==> src/rtl/mole_round_ctrl.sv <==
// mole_round_ctrl: game-round controller for the whack-a-mole.
// It lights one hole per round, judges the player's button presses, and
// keeps the score, lives and level. It also drives the countdown timer:
// the timer is held in reload during every state except WAIT, so each
// round begins with a fresh interval.
//
// Optional build macro: BONUS_LIFE_EN. When defined, every real level-up
// also grants one life, up to a maximum of 3.
//
// Ports:
//   clk        in   system clock
//   rst_n      in   asynchronous active-low reset
//   start      in   pulse that starts or restarts a game (honoured in IDLE/OVER)
//   btn[3:0]   in   per-hole hit buttons, debounced single-cycle pulses
//   timeout    in   pulse from the timer when the interval expires
//   timer_rst  out  timer reset/reload, high everywhere except WAIT
//   interval   out  timer interval, max(START_INTERVAL - level, MIN_INTERVAL)
//   dir        out  timer count direction, constant COUNT_UP
//   mole[3:0]  out  one-hot lit hole, 0 when no mole is shown
//   score      out  hits this game, saturates at 255
//   lives      out  remaining lives
//   level      out  current level, saturates at 7
//   game_over  out  high in OVER
//
// state | meaning
// IDLE  | no game yet, waiting for start
// ARM   | timer reloading for one cycle, next hole picked
// WAIT  | mole lit, timer running, judging buttons/timeout
// HIT   | correct hole pressed, score already updated
// MISS  | wrong hole or timeout, life already deducted
// OVER  | out of lives, score/level held for display
module mole_round_ctrl #(
  parameter int START_INTERVAL = 5,
  parameter int MIN_INTERVAL   = 1,
  parameter int HITS_PER_LEVEL = 4,
  parameter int INIT_LIVES     = 3,
  parameter int COUNT_UP       = 0
) (
  input  logic       clk,
  input  logic       rst_n,
  input  logic       start,
  input  logic [3:0] btn,
  input  logic       timeout,
  output logic       timer_rst,
  output logic [2:0] interval,
  output logic       dir,
  output logic [3:0] mole,
  output logic [7:0] score,
  output logic [1:0] lives,
  output logic [2:0] level,
  output logic       game_over
);

  typedef enum logic [2:0] {S_IDLE, S_ARM, S_WAIT, S_HIT, S_MISS, S_OVER} state_t;

  state_t     r_state, w_state_nxt;
  logic [7:0] r_lfsr, w_lfsr_nxt;
  logic [1:0] r_prev_hole, w_prev_nxt;
  logic [1:0] w_pick;
  logic [3:0] r_mole, w_mole_nxt;
  logic       r_timer_rst;
  logic       r_game_over;
  logic [2:0] r_interval, w_interval_nxt;
  logic [7:0] r_score, w_score_nxt;
  logic [1:0] r_lives, w_lives_nxt;
  logic [2:0] r_level, w_level_nxt;
  logic [3:0] r_hits, w_hits_nxt;

  // Galois LFSR, x^8+x^6+x^5+x^4+1, shifting right.
  assign w_lfsr_nxt = {1'b0, r_lfsr[7:1]} ^ (r_lfsr[0] ? 8'hB8 : 8'h00);

  // Never repeat the previous hole: bump a collision to the next hole.
  assign w_pick = (r_lfsr[1:0] == r_prev_hole) ? r_lfsr[1:0] + 2'd1 : r_lfsr[1:0];

  always_comb begin
    w_state_nxt = r_state;
    w_prev_nxt  = r_prev_hole;
    w_score_nxt = r_score;
    w_lives_nxt = r_lives;
    w_level_nxt = r_level;
    w_hits_nxt  = r_hits;
    case (r_state)
      S_IDLE, S_OVER: begin
        if (start) begin
          w_state_nxt = S_ARM;
          w_score_nxt = 8'd0;
          w_lives_nxt = 2'(INIT_LIVES);
          w_level_nxt = 3'd0;
          w_hits_nxt  = 4'd0;
        end
      end
      S_ARM: begin
        w_state_nxt = S_WAIT;
        w_prev_nxt  = w_pick;
      end
      S_WAIT: begin
        // Score/lives update on entry to HIT/MISS so they are visible there.
        if (btn[r_prev_hole]) begin
          w_state_nxt = S_HIT;
          if (r_score != 8'hFF) w_score_nxt = r_score + 8'd1;
          if (r_hits == 4'(HITS_PER_LEVEL - 1)) begin
            w_hits_nxt = 4'd0;
            if (r_level != 3'd7) begin
              w_level_nxt = r_level + 3'd1;
`ifdef BONUS_LIFE_EN
              if (r_lives != 2'd3) w_lives_nxt = r_lives + 2'd1;
`endif
            end
          end else begin
            w_hits_nxt = r_hits + 4'd1;
          end
        end else if ((btn != 4'd0) || timeout) begin
          w_state_nxt = S_MISS;
          w_lives_nxt = r_lives - 2'd1;
        end
      end
      S_HIT:   w_state_nxt = S_ARM;
      S_MISS:  w_state_nxt = (r_lives == 2'd0) ? S_OVER : S_ARM;
      default: w_state_nxt = S_IDLE;
    endcase

    w_mole_nxt = (w_state_nxt == S_WAIT) ? (4'b0001 << w_prev_nxt) : 4'd0;

    if (({1'b0, w_level_nxt} + 4'(MIN_INTERVAL)) >= 4'(START_INTERVAL))
      w_interval_nxt = 3'(MIN_INTERVAL);
    else
      w_interval_nxt = 3'(START_INTERVAL) - w_level_nxt;
  end

  always_ff @(posedge clk or negedge rst_n) begin
    if (!rst_n) begin
      r_state     <= S_IDLE;
      r_lfsr      <= 8'hA5;
      r_prev_hole <= 2'd0;
      r_mole      <= 4'd0;
      r_timer_rst <= 1'b1;
      r_game_over <= 1'b0;
      r_interval  <= 3'(START_INTERVAL);
      r_score     <= 8'd0;
      r_lives     <= 2'(INIT_LIVES);
      r_level     <= 3'd0;
      r_hits      <= 4'd0;
    end else begin
      r_state     <= w_state_nxt;
      r_lfsr      <= w_lfsr_nxt;
      r_prev_hole <= w_prev_nxt;
      r_mole      <= w_mole_nxt;
      r_timer_rst <= (w_state_nxt != S_WAIT);
      r_game_over <= (w_state_nxt == S_OVER);
      r_interval  <= w_interval_nxt;
      r_score     <= w_score_nxt;
      r_lives     <= w_lives_nxt;
      r_level     <= w_level_nxt;
      r_hits      <= w_hits_nxt;
    end
  end

  assign timer_rst = r_timer_rst;
  assign interval  = r_interval;
  assign dir       = 1'(COUNT_UP);
  assign mole      = r_mole;
  assign score     = r_score;
  assign lives     = r_lives;
  assign level     = r_level;
  assign game_over = r_game_over;

endmodule

==> config.mk <==
export PLATFORM = asap7
export DESIGN_NAME = mole_round_ctrl
export DESIGN_NICKNAME = d
export VERILOG_FILES = /design/src/rtl/mole_round_ctrl.sv
export SDC_FILE = /design/constraint.sdc
export NUM_CORES = 1
export LEC_CHECK = 0
export ABC_AREA = 1
export BUFFER_PORTS_ARGS = -buffer_cell BUFx2_ASAP7_75t_R
export CORE_MARGIN = 1.5
export CORE_UTILIZATION = 25
export CORNER = BC
export CTS_BUF_LIST = BUFx8_ASAP7_75t_R
export DETAILED_ROUTE_END_ITERATION = 7
export GPL_TIMING_DRIVEN = 0
export SYNTH_ARGS = -nofsm -noshare
export SYNTH_HDL_FRONTEND = slang
export SYNTH_SLANG_ARGS = --single-unit
==> constraint.sdc <==
# times in ps, capacitances in fF
create_clock -name clk -period 250 [get_ports clk]
set_input_delay 12.5 -clock clk [delete_from_list [all_inputs] [get_ports clk]]
set_output_delay 12.5 -clock clk [all_outputs]
set_load 1 [all_outputs]
Yosys cells after proc, flatten, opt, wreduce, memory -nomap -nowiden. Index checks and enable logic that the tools add are counted.

$add $sub $neg: 7. $mul: 0. Div/mod/pow operators: 0. $lt $le $gt $ge: 2. Eq/ne operators: 17. Shift-type cells: 1. Multiplexer cells: 29. Bitwise gates (word level): 1. Reductions and logical operators: 9.

Operators by type and width (count): $mux 8 (4); $mux 3 (9); $mux 4 (4); $pmux 8 s2 (1); $pmux 3 s5 (1); $mux 2 (5); $ne 2x2->1 const B (5); $eq 3x2->1 const B (3); $eq 3x3->1 const B (3); $add 8x1->8 const B (1); $ne 8x8->1 const B (1); $pmux 4 s2 (1); $reduce_and 4->1 (2); $xor 7x8->8 (1); $pmux 3 s2 (1); $add 3x1->4 const B (1); $add 4x1->4 const B (1); $eq 4x2->1 const B (1); $ge 4x3->1 const B (1); $pmux 2 s2 (1); $reduce_bool 4->1 (1); $shl 1x2->4 const A (1); $add 3x1->3 const B (1); $eq 3x1->1 const B (1); other kinds (15) (15).

Bits in registers: 39. Bits in latches: 0. RAM bits: 0. ROM bits: 0. Input port bits: 8. Output and inout port bits: 23. Logic and storage cells: 77. Memories kept: 0.

Longest topological paths before layout. Gate-level depths: netlist of run 1.

Depth after elaboration: 8. Mapped depth: 9. Depth with buffers taken out: 8.

Worst setup path after synthesis of run 1. No wires, ideal clock.

Path type: reg-to-reg. Start: reg r_state[2]. End: reg r_score[6], in the netlist score[6]. Setup time: 15.3 ps. Data arrival time: 187.8 ps. Required time: 234.7 ps. Setup slack: 46.9 ps. Cell stages (with the launch flop): 9. Path buffers: 1. Clock period less this slack: 203.1 ps. Cells stage by stage: DFFASRHQNx1 INVx5 NOR2x2 NAND2x2 INVx5 BUFx6f AOI21x1 NOR2x2 OAI21x1.

Word-level cells in the longest chain between the ends: 4. Elaborated cells on any way between the ends: 10. Those cells by class: eq/ne (5); mux (1); reduce/logical (4).

RTL lines: start, declared (RTL line 56) `state_t r_state, w_state_nxt;`; start signal, assigned (RTL line 144) `r_state <= w_state_nxt;`; $eq 3x3->1 / $logic_not 3->1 (equally long branches) (RTL line 82) `case (r_state)`; $reduce_or 2->1 (RTL line 82); $ne 2x2->1 (no source line) / $reduce_bool 2->1 (equally long branches); $reduce_and 4->1 (no source line); end signal, assigned (RTL line 151) `r_score <= w_score_nxt;`; end, declared (RTL line 64) `logic [7:0] r_score, w_score_nxt;`.

Parallel ways exist; a longest one is shown, timed or not. A chain may end at the register's enable or synchronous reset.

Worst setup path in the final report of run 1. Ends and elaborated chain as after synthesis.

==> key figures, run 1 <==
Logic synthesis
  – Top cell type's share of synthesized area: 43.0%
  – Yosys warns: 1
  – Main synth FF type: DFFASRHQNx1_ASAP7_75t_R
  – Synthesized area per cell: 0.137 um2
  – Yosys top cell by area: DFFASRHQNx1_ASAP7_75t_R
  – Synthesized instance count: 252
  – #FFs+latches synth: 39
  – Share of synthesized registers carrying an async set or reset: 100%
  – Total standard cell area after synthesis: 34.4 um2
  – Cell types with the largest area share after synthesis: DFFASRHQNx1_ASAP7_75t_R (43%), NAND2x1_ASAP7_75t_R (9.9%), OAI21x1_ASAP7_75t_R (7.5%)
  – Register area share after synthesis: 43.0%
  – Number of library cell types mapped by synthesis: 28

CTS
  – Number of buffers created by CTS: 5
  – Latest clock arrival within the worst-skew pair: 37 ps
  – Total number of H-tree levels: 2
  – Post_cts resized: 0
  – Maximum buffer depth of the clock tree: 2
  – Post-CTS repair timing setup buffer count: 0
  – Buffer cell driving the clock tree root: BUFx8_ASAP7_75t_R
  – Clock tree from TritonCTS: built
  – Clk pin slew, worst setup/hold paths: 13 ps
  – Number of hold-repair buffers added at the cts stage: 0
  – Count of clock tree sinks: 39

Floorplanning
  – Floorplan die area: 217 um2
  – Core Rows: 43
  – Starting density of the core: 25.3%
  – Area of the core: 136 um2
  – Die X-Extent: 14.7 um
  – Die height: 14.7 um
  – Boundary Pins: 31

Global route
  – Wire length of the first global-routing pass: 992 um
  – GRT Overall Usage: 3.64%
  – Via count of the first global-routing pass: 2082
  – Pin count of the biggest net entering global routing: 40
  – GRT Residual Overflow: 0

Timing
  – Shortest clock period the worst path allows after layout: 229 ps
  – Headroom to the max-slew limit: 56.3%
  – Smallest hold slack: 3.33 ps
  – Final hold viol count: 0
  – Peak Freq: 4360 MHz
  – Setup repair after global routing missed its margin: false
  – Actual slew at the worst max-slew pin: 140 ps
  – Accumulated negative setup slack: 0 ps
  – Total setup violations reported at the end of the flow: 0
  – Layout Skew: 2.46 ps
  – Final cycle utilization of the critical path: 91.8%
  – Number of slew-limit violations in the final report: 0

Setup path
  – Longest individual stage delay on the worst path: 57 ps
  – CP startpoint kind: flop
  – Type of the setup path with the least slack: flop to flop
  – Cell at the slowest stage of the critical path: DFFASRHQNx1_ASAP7_75t_R
  – CP bufs+invs: 3
  – Worst endpoint required time: 272 ps
  – Stages on worst setup path: 8
  – Critical path fanouts, max: 10
  – Crit path DAT: 251 ps
  – Worst reg-to-reg path cell count: 8
  – CP cell instances: INVx5 -> NOR2x2 -> NAND2x2 -> INVx5 -> BUFx6f -> AOI21x1 -> NOR2x2 -> OAI21x1
  – Type of destination of the critical path: flop
  – Kind of cell with the highest combined delay on the critical path: flip-flops

Place
  – Cell total after placement: 405
  – Post-DP HPWL: 471 um
  – Instance area at placement: 40.7 um2
  – Final GP Congestion: 0.515
  – Number of buffers added on ports: 29

Final layout
  – Cell area after layout: 41.8 um2
  – Final standard cell count with taps included and fillers excluded: 413
  – Top library cells by usage in the layout, fill and taps aside: INVx1_ASAP7_75t_R (47), NAND2x1_ASAP7_75t_R (39), DFFASRHQNx1_ASAP7_75t_R (39), TIEHIx1_ASAP7_75t_R (39), BUFx2_ASAP7_75t_R (31)
  – Most common cell after layout, fill and taps aside: INVx1_ASAP7_75t_R
  – Count of antenna diodes in the layout: 0
  – Share of final-layout standard cells stronger than drive strength 1: 21.7%
  – Area Growth Syn to Fin: 21.4%
  – Nets: 334

Power
  – Worst IR Drop VDD: 0.00566 V
  – Power Density: 22000 nW/um2
  – Leakage power summed over all cells: 19.5 nW

Detailed routing
  – Via count of the routed design: 2155
  – Average wire per standard cell: 1.48 um
  – Iter 0 DRT Violations: 43
  – Count of TritonRoute iterations in the first routing pass: 3
  – Drt via density: 5.22
  – Total DRC errors in the routed layout: 0
  – Final Routed Wirelength: 611 um
  – Antenna Nets Post-Route: 0

Hold path
  – Worst hold path type: input port to asynchronous set/reset pin

Job
  – Max-capacitance violation count: 0

Outcome
  – Outcome: finished, final reports clean
==> synth_stat cells, drive strengths merged, types with 3 or more instances <==
| cell type | n |
|---|---|
| NAND2 | 42 |
| AO21 | 7 |
| XOR2 | 6 |
| INV | 51 |
| AND3 | 8 |
| OA21 | 3 |
| NOR2 | 31 |
| NAND3 | 12 |
| BUF | 6 |
| NOR3 | 4 |
| DFFASRHQN | 39 |
| OAI21 | 22 |
| AOI21 | 7 |
| AND2 | 7 |
==> worst paths after layout <==
check / from / endpoint / slack, ps
hold / removal: rst_n / r_lfsr[6] / 3
setup / recovery: r_state[2] / score[6] / 21
max in group asynchronous: rst_n / lives[1] / 192
min in group clk: start / r_state[0] / 9
hold reg to reg: r_lfsr[7] / r_lfsr[6] / 32
setup reg to reg: r_state[2] / score[6] / 21
==> metal layers <==
layer / global-route usage, % / wire length, um
M7: 0 / 0
M6: 0 / 0
M5: 1.46 / 25
M4: 1.31 / 44
M3: 7.33 / 302
M2: 7.69 / 238
==> flip-flops by register name, summed over array words and instances (netlist names) <==
signal	count
timer_rst	1
r_lfsr	8
game_over	1
level	3
r_state	3
interval	3
lives	2
score	8
mole	4
r_prev_hole	2
r_hits	4
==> logic make-up (layout without fill, tap and decap cells) <==
group	after synthesis	count (layout)	synth area share, %
AND/OR/NAND/NOR	106	106	31.5
other	2	40	0.254
buffers and inverters	57	94	8.86
XOR/XNOR	6	6	2.80
AO/OA/AOI/OAI	42	42	13.6
flip-flops	39	39	43.0
==> metrics by stage <==
step	setup WS, ps	util (%)	power (W)
finish	20.5	30.7	0.000917
global route	16.1	30.7	0.000953
CTS	23.3	30.7	0.000925
detailed placement	26.2	29.9	0.000742
global placement	27.0	29.9	0.000740
floorplan	46.9	-	0.000668
==> final cells by class <==
class	instances	area, um2
tie	40	1.75
multi-input combinational	154	16.5
inverter	51	2.41
clock buffer	5	0.875
tap	86	2.51
fill	641	94.3
clock inverter	3	0.190
buffer	6	0.642
timing repair buffer	29	2.11
sequential	39	14.8
==> power by group <==
part           switching [W]  leakage [nW]  internal [W]  total, W
clock network      0.0000850         0.875     0.0000953  0.000180
logic               0.000298          14.5      0.000175  0.000473
registers          0.0000359          4.10      0.000228  0.000264
==> worst register-to-register path: stages (launching register included) <==
cell and delay [ps]:
DFFASRHQNx1_ASAP7_75t_R 57, INVx5_ASAP7_75t_R 16, NOR2x2_ASAP7_75t_R 13, NAND2x2_ASAP7_75t_R 22, INVx5_ASAP7_75t_R 10, BUFx6f_ASAP7_75t_R 18
AOI21x1_ASAP7_75t_R 47, NOR2x2_ASAP7_75t_R 23, OAI21x1_ASAP7_75t_R 11
Note: power is estimated with default switching activity, not from simulation.
==> run 2, diff against run 1 <==
--- a/config.mk
+++ b/config.mk
@@ -6,12 +6,12 @@
 export NUM_CORES = 1
 export LEC_CHECK = 0
 export ABC_AREA = 1
-export BUFFER_PORTS_ARGS = -buffer_cell BUFx2_ASAP7_75t_R
 export CORE_MARGIN = 1.5
-export CORE_UTILIZATION = 25
+export CORE_UTILIZATION = 45
 export CORNER = BC
 export CTS_BUF_LIST = BUFx8_ASAP7_75t_R
 export DETAILED_ROUTE_END_ITERATION = 7
+export DONT_BUFFER_PORTS = 1
 export GPL_TIMING_DRIVEN = 0
 export SYNTH_ARGS = -nofsm -noshare
 export SYNTH_HDL_FRONTEND = slang
==> run 2 against run 1 <==
Compared with the run above: the run now ends with negative hold slack unresolved; clock skew fell by 0.43 ps; worst hold slack got worse by 4.6 ps; register-to-register slack improved by 4 ps; first-iteration DRC count fell by 19%; cell count fell by 12%; via count fell by 4.8%; sequential share of layout area rose by 2.4 points; utilization rose by 23 points; die area fell by 36%; setup slack improved by 4.5 ps; critical path type unchanged; highest routed layer unchanged.
==> key figures, run 2 (synthesis results as in run 1) <==
Setup path
  – CP cell instances: INVx5 -> NOR2x2 -> NAND2x2 -> INVx5 -> BUFx6f -> AOI21x1 -> NOR2x2 -> OAI21x1
  – Type of destination of the critical path: flop
  – Worst endpoint required time: 273 ps (about the same)
  – Type of the setup path with the least slack: flop to flop
  – Critical path fanouts, max: 10 (unchanged)
  – Reg-to-reg critical path endpoint: score[6]
  – Kind of cell with the highest combined delay on the critical path: compound AO/OA/AOI/OAI gates
  – CP startpoint kind: flop
  – Cell at the slowest stage of the critical path: DFFASRHQNx1_ASAP7_75t_R
  – Longest individual stage delay on the worst path: 56 ps (about the same)
  – Register-to-register setup slack: 25 ps (+4 ps)
  – Crit path DAT: 248 ps (-4 ps)
  – CP bufs+invs: 3 (unchanged)
  – Worst reg-to-reg path cell count: 8 (unchanged)
  – Beginning of the worst register-to-register path: r_state[2]

Power
  – Worst IR Drop VDD: 0.00508 V (-10%)
  – Leakage power summed over all cells: 17.8 nW (-8.7%)
  – Power Density: 22600 nW/um2 (+3.1%)

Global route
  – Via count of the first global-routing pass: 1915 (-8.0%)
  – GRT Overall Usage: 5.33% (+1.7 points)
  – Pin count of the biggest net entering global routing: 40 (unchanged)
  – GRT Residual Overflow: 0 (unchanged)
  – Wire length of the first global-routing pass: 947 um (-4.5%)

Detailed routing
  – Final Routed Wirelength: 558 um (-8.7%)
  – Count of TritonRoute iterations in the first routing pass: 3 (unchanged)
  – M4 routed WL: 45 um (+2.3%)
  – Iter 0 DRT Violations: 35 (-19%)
  – Via count of the routed design: 2052 (-4.8%)
  – Drt via density: 5.67 (+8.6%)
  – Total DRC errors in the routed layout: 0 (unchanged)
  – Antenna Nets Post-Route: 0 (unchanged)
  – Average wire per standard cell: 1.54 um (+4.2%)
  – Wire length on M3: 253 um (-16%)
  – Wire length on M2: 238 um (unchanged)

CTS
  – Post-CTS repair timing setup buffer count: 0 (unchanged)
  – Number of hold-repair buffers added at the cts stage: 2 (+2)
  – Total number of H-tree levels: 2 (unchanged)
  – Clk pin slew, worst setup/hold paths: 12 ps (about the same)
  – Buffer cell driving the clock tree root: BUFx8_ASAP7_75t_R
  – Latest clock arrival within the worst-skew pair: 36 ps (about the same)
  – Clock tree from TritonCTS: built
  – Number of buffers created by CTS: 5 (unchanged)
  – Maximum buffer depth of the clock tree: 2 (unchanged)
  – Post_cts resized: 0 (unchanged)
  – Count of clock tree sinks: 39 (unchanged)

Timing
  – Total setup violations reported at the end of the flow: 0 (unchanged)
  – Smallest hold slack: -1.24 ps (-4.57 ps)
  – Actual slew at the worst max-slew pin: 140 ps (-0.0375 ps)
  – Peak Freq: 4440 MHz (+2.0%)
  – Setup repair after global routing missed its margin: false
  – Final cycle utilization of the critical path: 90.0% (-1.8 points)
  – Shortest clock period the worst path allows after layout: 225 ps (-4.45 ps)
  – Layout Skew: 2.03 ps (-0.429 ps)
  – Final hold viol count: 1 (+1)
  – Number of slew-limit violations in the final report: 0 (unchanged)
  – Headroom to the max-slew limit: 56.3% (about the same)
  – Accumulated negative setup slack: 0 ps (unchanged)

Hold path
  – Worst hold path type: input port to asynchronous set/reset pin

Floorplanning
  – Boundary Pins: 31 (unchanged)
  – Floorplan die area: 138 um2 (-36%)
  – Area of the core: 72.8 um2 (-47%)
  – Starting density of the core: 47.3% (+22 points)
  – Die height: 11.7 um (-20%)
  – Die X-Extent: 11.7 um (-20%)
  – Core Rows: 31 (-28%)

Final layout
  – Nets: 307 (-8.1%)
  – Count of antenna diodes in the layout: 0 (unchanged)
  – Share of final-layout standard cells stronger than drive strength 1: 14.7% (-7.0 points)
  – Final standard cell count with taps included and fillers excluded: 362 (-12%)
  – Footprint of the flip-flops and latches: 14.8 um2 (unchanged)
  – Area Growth Syn to Fin: 13.6%
  – Top library cells by usage in the layout, fill and taps aside: INVx1_ASAP7_75t_R (47), NAND2x1_ASAP7_75t_R (39), DFFASRHQNx1_ASAP7_75t_R (39), TIEHIx1_ASAP7_75t_R (39), NOR2x1_ASAP7_75t_R (27)
  – Fillcell total: 412 (-36%)
  – Most common cell after layout, fill and taps aside: INVx1_ASAP7_75t_R
  – Area of combinational cells with multiple inputs: 16.5 um2 (unchanged)

Outcome
  – Outcome: complete, but fails checks
  – Violations in the final reports: negative hold slack

Place
  – Post-DP HPWL: 428 um (-9.2%)
  – Number of buffers added on ports: 0 (-100%)
  – Final GP Congestion: 0.523 (+1.5%)
  – Cell total after placement: 352 (-13%)

Job
  – Max-capacitance violation count: 0 (unchanged)
==> run 2: cell types whose count changed in the layout (fill, tap and decap cells not counted) <==
cell / before / now
BUFx2_ASAP7_75t_R: 31 / 4
==> run 2: power by group <==
| part | leakage, nW | switching (W) | internal, W |
|---|---|---|---|
| sequential | 4.10 | 0.0000358 | 0.000228 |
| clock | 0.875 | 0.0000826 | 0.0000952 |
| combinational | 12.8 | 0.000289 | 0.000155 |
==> run 2: layout make-up <==
| class | count | area share, % |
|---|---|---|
| well taps | 62 | 4.63 |
| repair buffers | 2 | 0.373 |
| clock buffers | 5 | 2.24 |
| tie cells | 40 | 4.48 |
| inverters | 51 | 6.15 |
| multi-input cells | 154 | 42.2 |
| plain buffers | 6 | 1.64 |
| flip-flops and latches | 39 | 37.8 |
| clock inverters | 3 | 0.485 |
==> run 2: routing by layer <==
metal	vias up	track usage (%)	part of all wire, %
M2	1140	12.8	43
M5	0	1.50	3.8
M3	68	9.58	45
M7	-	0	0
M6	0	0	0
M4	23	2.32	8.1
M1	821	-	-
==> run 2: how the worst max path moves through the flow <==
stage | start | end | slack (ps) | cells after the start
2_1_floorplan | r_state[2] | score[6] | 47 | 8
3_5_place_dp | r_state[2] | score[6] | 26 | 8
6_report | r_state[2] | score[6] | 25 | 8
5_1_grt | r_state[2] | score[6] | 18 | 8
4_1_cts | r_state[2] | score[6] | 24 | 8
3_3_place_gp | r_state[2] | score[6] | 27 | 8
==> run 2: through the flow <==
step	cell area, um2	hold slack [ps]	util (%)	total power, W	setup slack (ps)
3_3_place_gp	37.9	-3.34	52.1	0.000707	26.7
4_1_cts	39.1	3.21	53.7	0.000893	23.9
2_1_floorplan	36.1	-13.3	-	0.000668	46.9
6_report	39.1	-1.24	53.7	0.000885	25.0
5_1_grt	39.1	2.60	53.7	0.000925	18.3
3_5_place_dp	37.9	-3.37	52.1	0.000708	26.0
==> run 3, diff against run 2 <==
--- a/config.mk
+++ b/config.mk
@@ -6,6 +6,8 @@
 export NUM_CORES = 1
 export LEC_CHECK = 0
 export ABC_AREA = 1
+export CELL_PAD_IN_SITES_DETAIL_PLACEMENT = 1
+export CELL_PAD_IN_SITES_GLOBAL_PLACEMENT = 1
 export CORE_MARGIN = 1.5
 export CORE_UTILIZATION = 45
 export CORNER = BC
@@ -13,6 +15,7 @@
 export DETAILED_ROUTE_END_ITERATION = 7
 export DONT_BUFFER_PORTS = 1
 export GPL_TIMING_DRIVEN = 0
+export PLACE_DENSITY_LB_ADDON = 0.1
 export SYNTH_ARGS = -nofsm -noshare
 export SYNTH_HDL_FRONTEND = slang
 export SYNTH_SLANG_ARGS = --single-unit
==> run 3 against run 2 <==
Compared with the run above: the flow now finishes without violations; routed wire length is 6.8% higher; power is 0.38% lower; flip-flop and latch count stayed put; cell count stayed put; setup slack better by 0.67 ps; register-to-register slack hardly changed; final area stayed put; maximum frequency is 0.30% higher; global-route usage is 0.24 points higher.
==> key figures, run 3 (synthesis results as in run 1) <==
Power
  – Power dissipated by switching net loads: 0.000405 W (-0.52%)
  – Power Density: 22600 nW/um2 (-0.38%)
  – PnR Total Power: 0.000881 W (-0.38%)
  – Clock network fraction of design power: 19.4% (-0.7 points)
  – Leakage power summed over all cells: 17.8 nW (about the same)
  – Sequential cell fraction of total power: 29.9% (about the same)
  – Worst IR Drop VDD: 0.00690 V (+36%)
  – Fraction of power spent switching nets: 45.9% (-0.063 points)
  – Internal Dissipation: 0.000477 W (-0.27%)
  – Logic pwr share: 50.6% (+0.5 points)

Setup path
  – Reg-to-reg critical path endpoint: score[6]
  – CP bufs+invs: 3 (unchanged)
  – Worst endpoint required time: 272 ps (about the same)
  – Critical path fanouts, max: 10 (unchanged)
  – Worst reg-to-reg path cell count: 8 (unchanged)
  – Crit. Startpoint: r_state[2]
  – Kind of cell with the highest combined delay on the critical path: compound AO/OA/AOI/OAI gates
  – Beginning of the worst register-to-register path: r_state[2]
  – Setup crit end: score[6]
  – Crit path DAT: 246 ps (about the same)
  – Longest individual stage delay on the worst path: 56 ps (about the same)
  – Register-to-register setup slack: 26 ps (about the same)
  – CP cell instances: INVx5 -> NOR2x2 -> NAND2x2 -> INVx5 -> BUFx6f -> AOI21x1 -> NOR2x2 -> OAI21x1
  – CP startpoint kind: flop
  – Cell at the slowest stage of the critical path: DFFASRHQNx1_ASAP7_75t_R
  – Type of the setup path with the least slack: flop to flop
  – Stages on worst setup path: 8 (unchanged)
  – Type of destination of the critical path: flop

Floorplanning
  – Die X-Extent: 11.7 um (unchanged)
  – Die height: 11.7 um (unchanged)
  – Core Rows: 31 (unchanged)
  – Starting density of the core: 47.3% (unchanged)
  – Boundary Pins: 31 (unchanged)
  – Area of the core: 72.8 um2 (unchanged)
  – Floorplan die area: 138 um2 (unchanged)

Final layout
  – Share of final-layout standard cells stronger than drive strength 1: 14.7% (unchanged)
  – Count of antenna diodes in the layout: 0 (unchanged)
  – Most common cell after layout, fill and taps aside: INVx1_ASAP7_75t_R
  – Top library cells by usage in the layout, fill and taps aside: INVx1_ASAP7_75t_R (47), NAND2x1_ASAP7_75t_R (39), DFFASRHQNx1_ASAP7_75t_R (39), TIEHIx1_ASAP7_75t_R (39), NOR2x1_ASAP7_75t_R (27)
  – Area Growth Syn to Fin: 13.6% (unchanged)
  – Nets: 308 (+0.33%)

CTS
  – Clk pin slew, worst setup/hold paths: 12 ps (about the same)
  – Latest clock arrival within the worst-skew pair: 36 ps (about the same)
  – Post-CTS repair timing setup buffer count: 0 (unchanged)
  – Count of clock tree sinks: 39 (unchanged)
  – Buffer cell driving the clock tree root: BUFx8_ASAP7_75t_R
  – Number of hold-repair buffers added at the cts stage: 2 (unchanged)
  – Clock tree from TritonCTS: built
  – Post_cts resized: 0 (unchanged)
  – Number of buffers created by CTS: 5 (unchanged)
  – Maximum buffer depth of the clock tree: 2 (unchanged)
  – Total number of H-tree levels: 2 (unchanged)

Timing
  – Peak Freq: 4460 MHz (+0.30%)
  – Final hold viol count: 0 (-1)
  – Layout Skew: 2.10 ps (+0.0686 ps)
  – Final cycle utilization of the critical path: 89.7% (-0.27 points)
  – Headroom to the max-slew limit: 52.7% (-3.7 points)
  – Actual slew at the worst max-slew pin: 151 ps (+11.8 ps)
  – Accumulated negative setup slack: 0 ps (unchanged)
  – Number of slew-limit violations in the final report: 0 (unchanged)
  – Setup repair after global routing missed its margin: false
  – Shortest clock period the worst path allows after layout: 224 ps (-0.670 ps)
  – Total setup violations reported at the end of the flow: 0 (unchanged)

Detailed routing
  – Average wire per standard cell: 1.65 um (+6.8%)
  – Count of TritonRoute iterations in the first routing pass: 3 (unchanged)
  – Total DRC errors in the routed layout: 0 (unchanged)
  – Final Routed Wirelength: 596 um (+6.8%)
  – Drt via density: 5.69 (+0.39%)
  – Via count of the routed design: 2060 (+0.39%)
  – Antenna Nets Post-Route: 0 (unchanged)
  – Iter 0 DRT Violations: 44 (+26%)

Place
  – Number of buffers added on ports: 0 (unchanged)
  – Final GP Congestion: 0.500 (-4.3%)
  – Post-DP HPWL: 472 um (+10%)

Outcome
  – Outcome: finished, final reports clean

Global route
  – GRT Residual Overflow: 0 (unchanged)
  – Wire length of the first global-routing pass: 980 um (+3.5%)
  – GRT Overall Usage: 5.57% (+0.24 points)
  – Via count of the first global-routing pass: 2042 (+6.6%)
  – Pin count of the biggest net entering global routing: 40 (unchanged)

Hold path
  – Worst hold path type: input port to asynchronous set/reset pin

Job
  – Max-capacitance violation count: 0 (unchanged)
run 3: how the worst min path moves through the flow:
stage | startpoint | cells after the start | end
finish | rst_n | 2 | score[3]
global placement | rst_n | 0 | score[3]
detailed placement | rst_n | 0 | score[3]
CTS | rst_n | 1 | score[3]
floorplan | rst_n | 0 | interval[0]
global route | start | 3 | r_state[0]
run 3: power groups by stage:
stage / clock [W] / sequential (W) / combinational (W)
floorplan: 0 / 0.000264 / 0.000404
global placement: 0 / 0.000267 / 0.000439
detailed placement: 0 / 0.000269 / 0.000445
CTS: 0.000175 / 0.000265 / 0.000452
global route: 0.000181 / 0.000268 / 0.000472
finish: 0.000171 / 0.000264 / 0.000446
run 3: cell type report:
cell class	instances	area, um2
fillers	529	33.7
clock inverters	2	0.117
plain buffers	6	0.642
tie cells	40	1.75
flip-flops and latches	39	14.8
clock buffers	5	0.875
repair buffers	3	0.219
inverters	51	2.41
multi-input cells	154	16.5
well taps	62	1.81
run 3: per-layer routing:
| layer | share of wire [%] | up-vias | global-route usage (%) | wire length, um |
|---|---|---|---|---|
| M2 | 40 | 1141 | 12.4 | 238 |
| M3 | 49 | 78 | 11.0 | 290 |
| M7 | 0 | - | 0 | 0 |
| M6 | 0 | 0 | 0 | 0 |
| M1 | - | 822 | - | - |
| M5 | 3.5 | 0 | 1.56 | 21 |
| M4 | 7.6 | 19 | 2.27 | 45 |
run 3: metrics by stage:
| stage | setup slack (ps) | hold WS (ps) | util, % | instance area [um2] | std cells |
|---|---|---|---|---|---|
| floorplan | 46.9 | -13.3 | - | 36.1 | 290 |
| global placement | 30.3 | -3.43 | 52.1 | 37.9 | 352 |
| detailed placement | 28.6 | -3.56 | 52.1 | 37.9 | 352 |
| CTS | 26.9 | 1.85 | 53.6 | 39.0 | 361 |
| global route | 20.0 | 10.6 | 53.7 | 39.1 | 362 |
| finish | 25.6 | 6.66 | 53.7 | 39.1 | 362 |
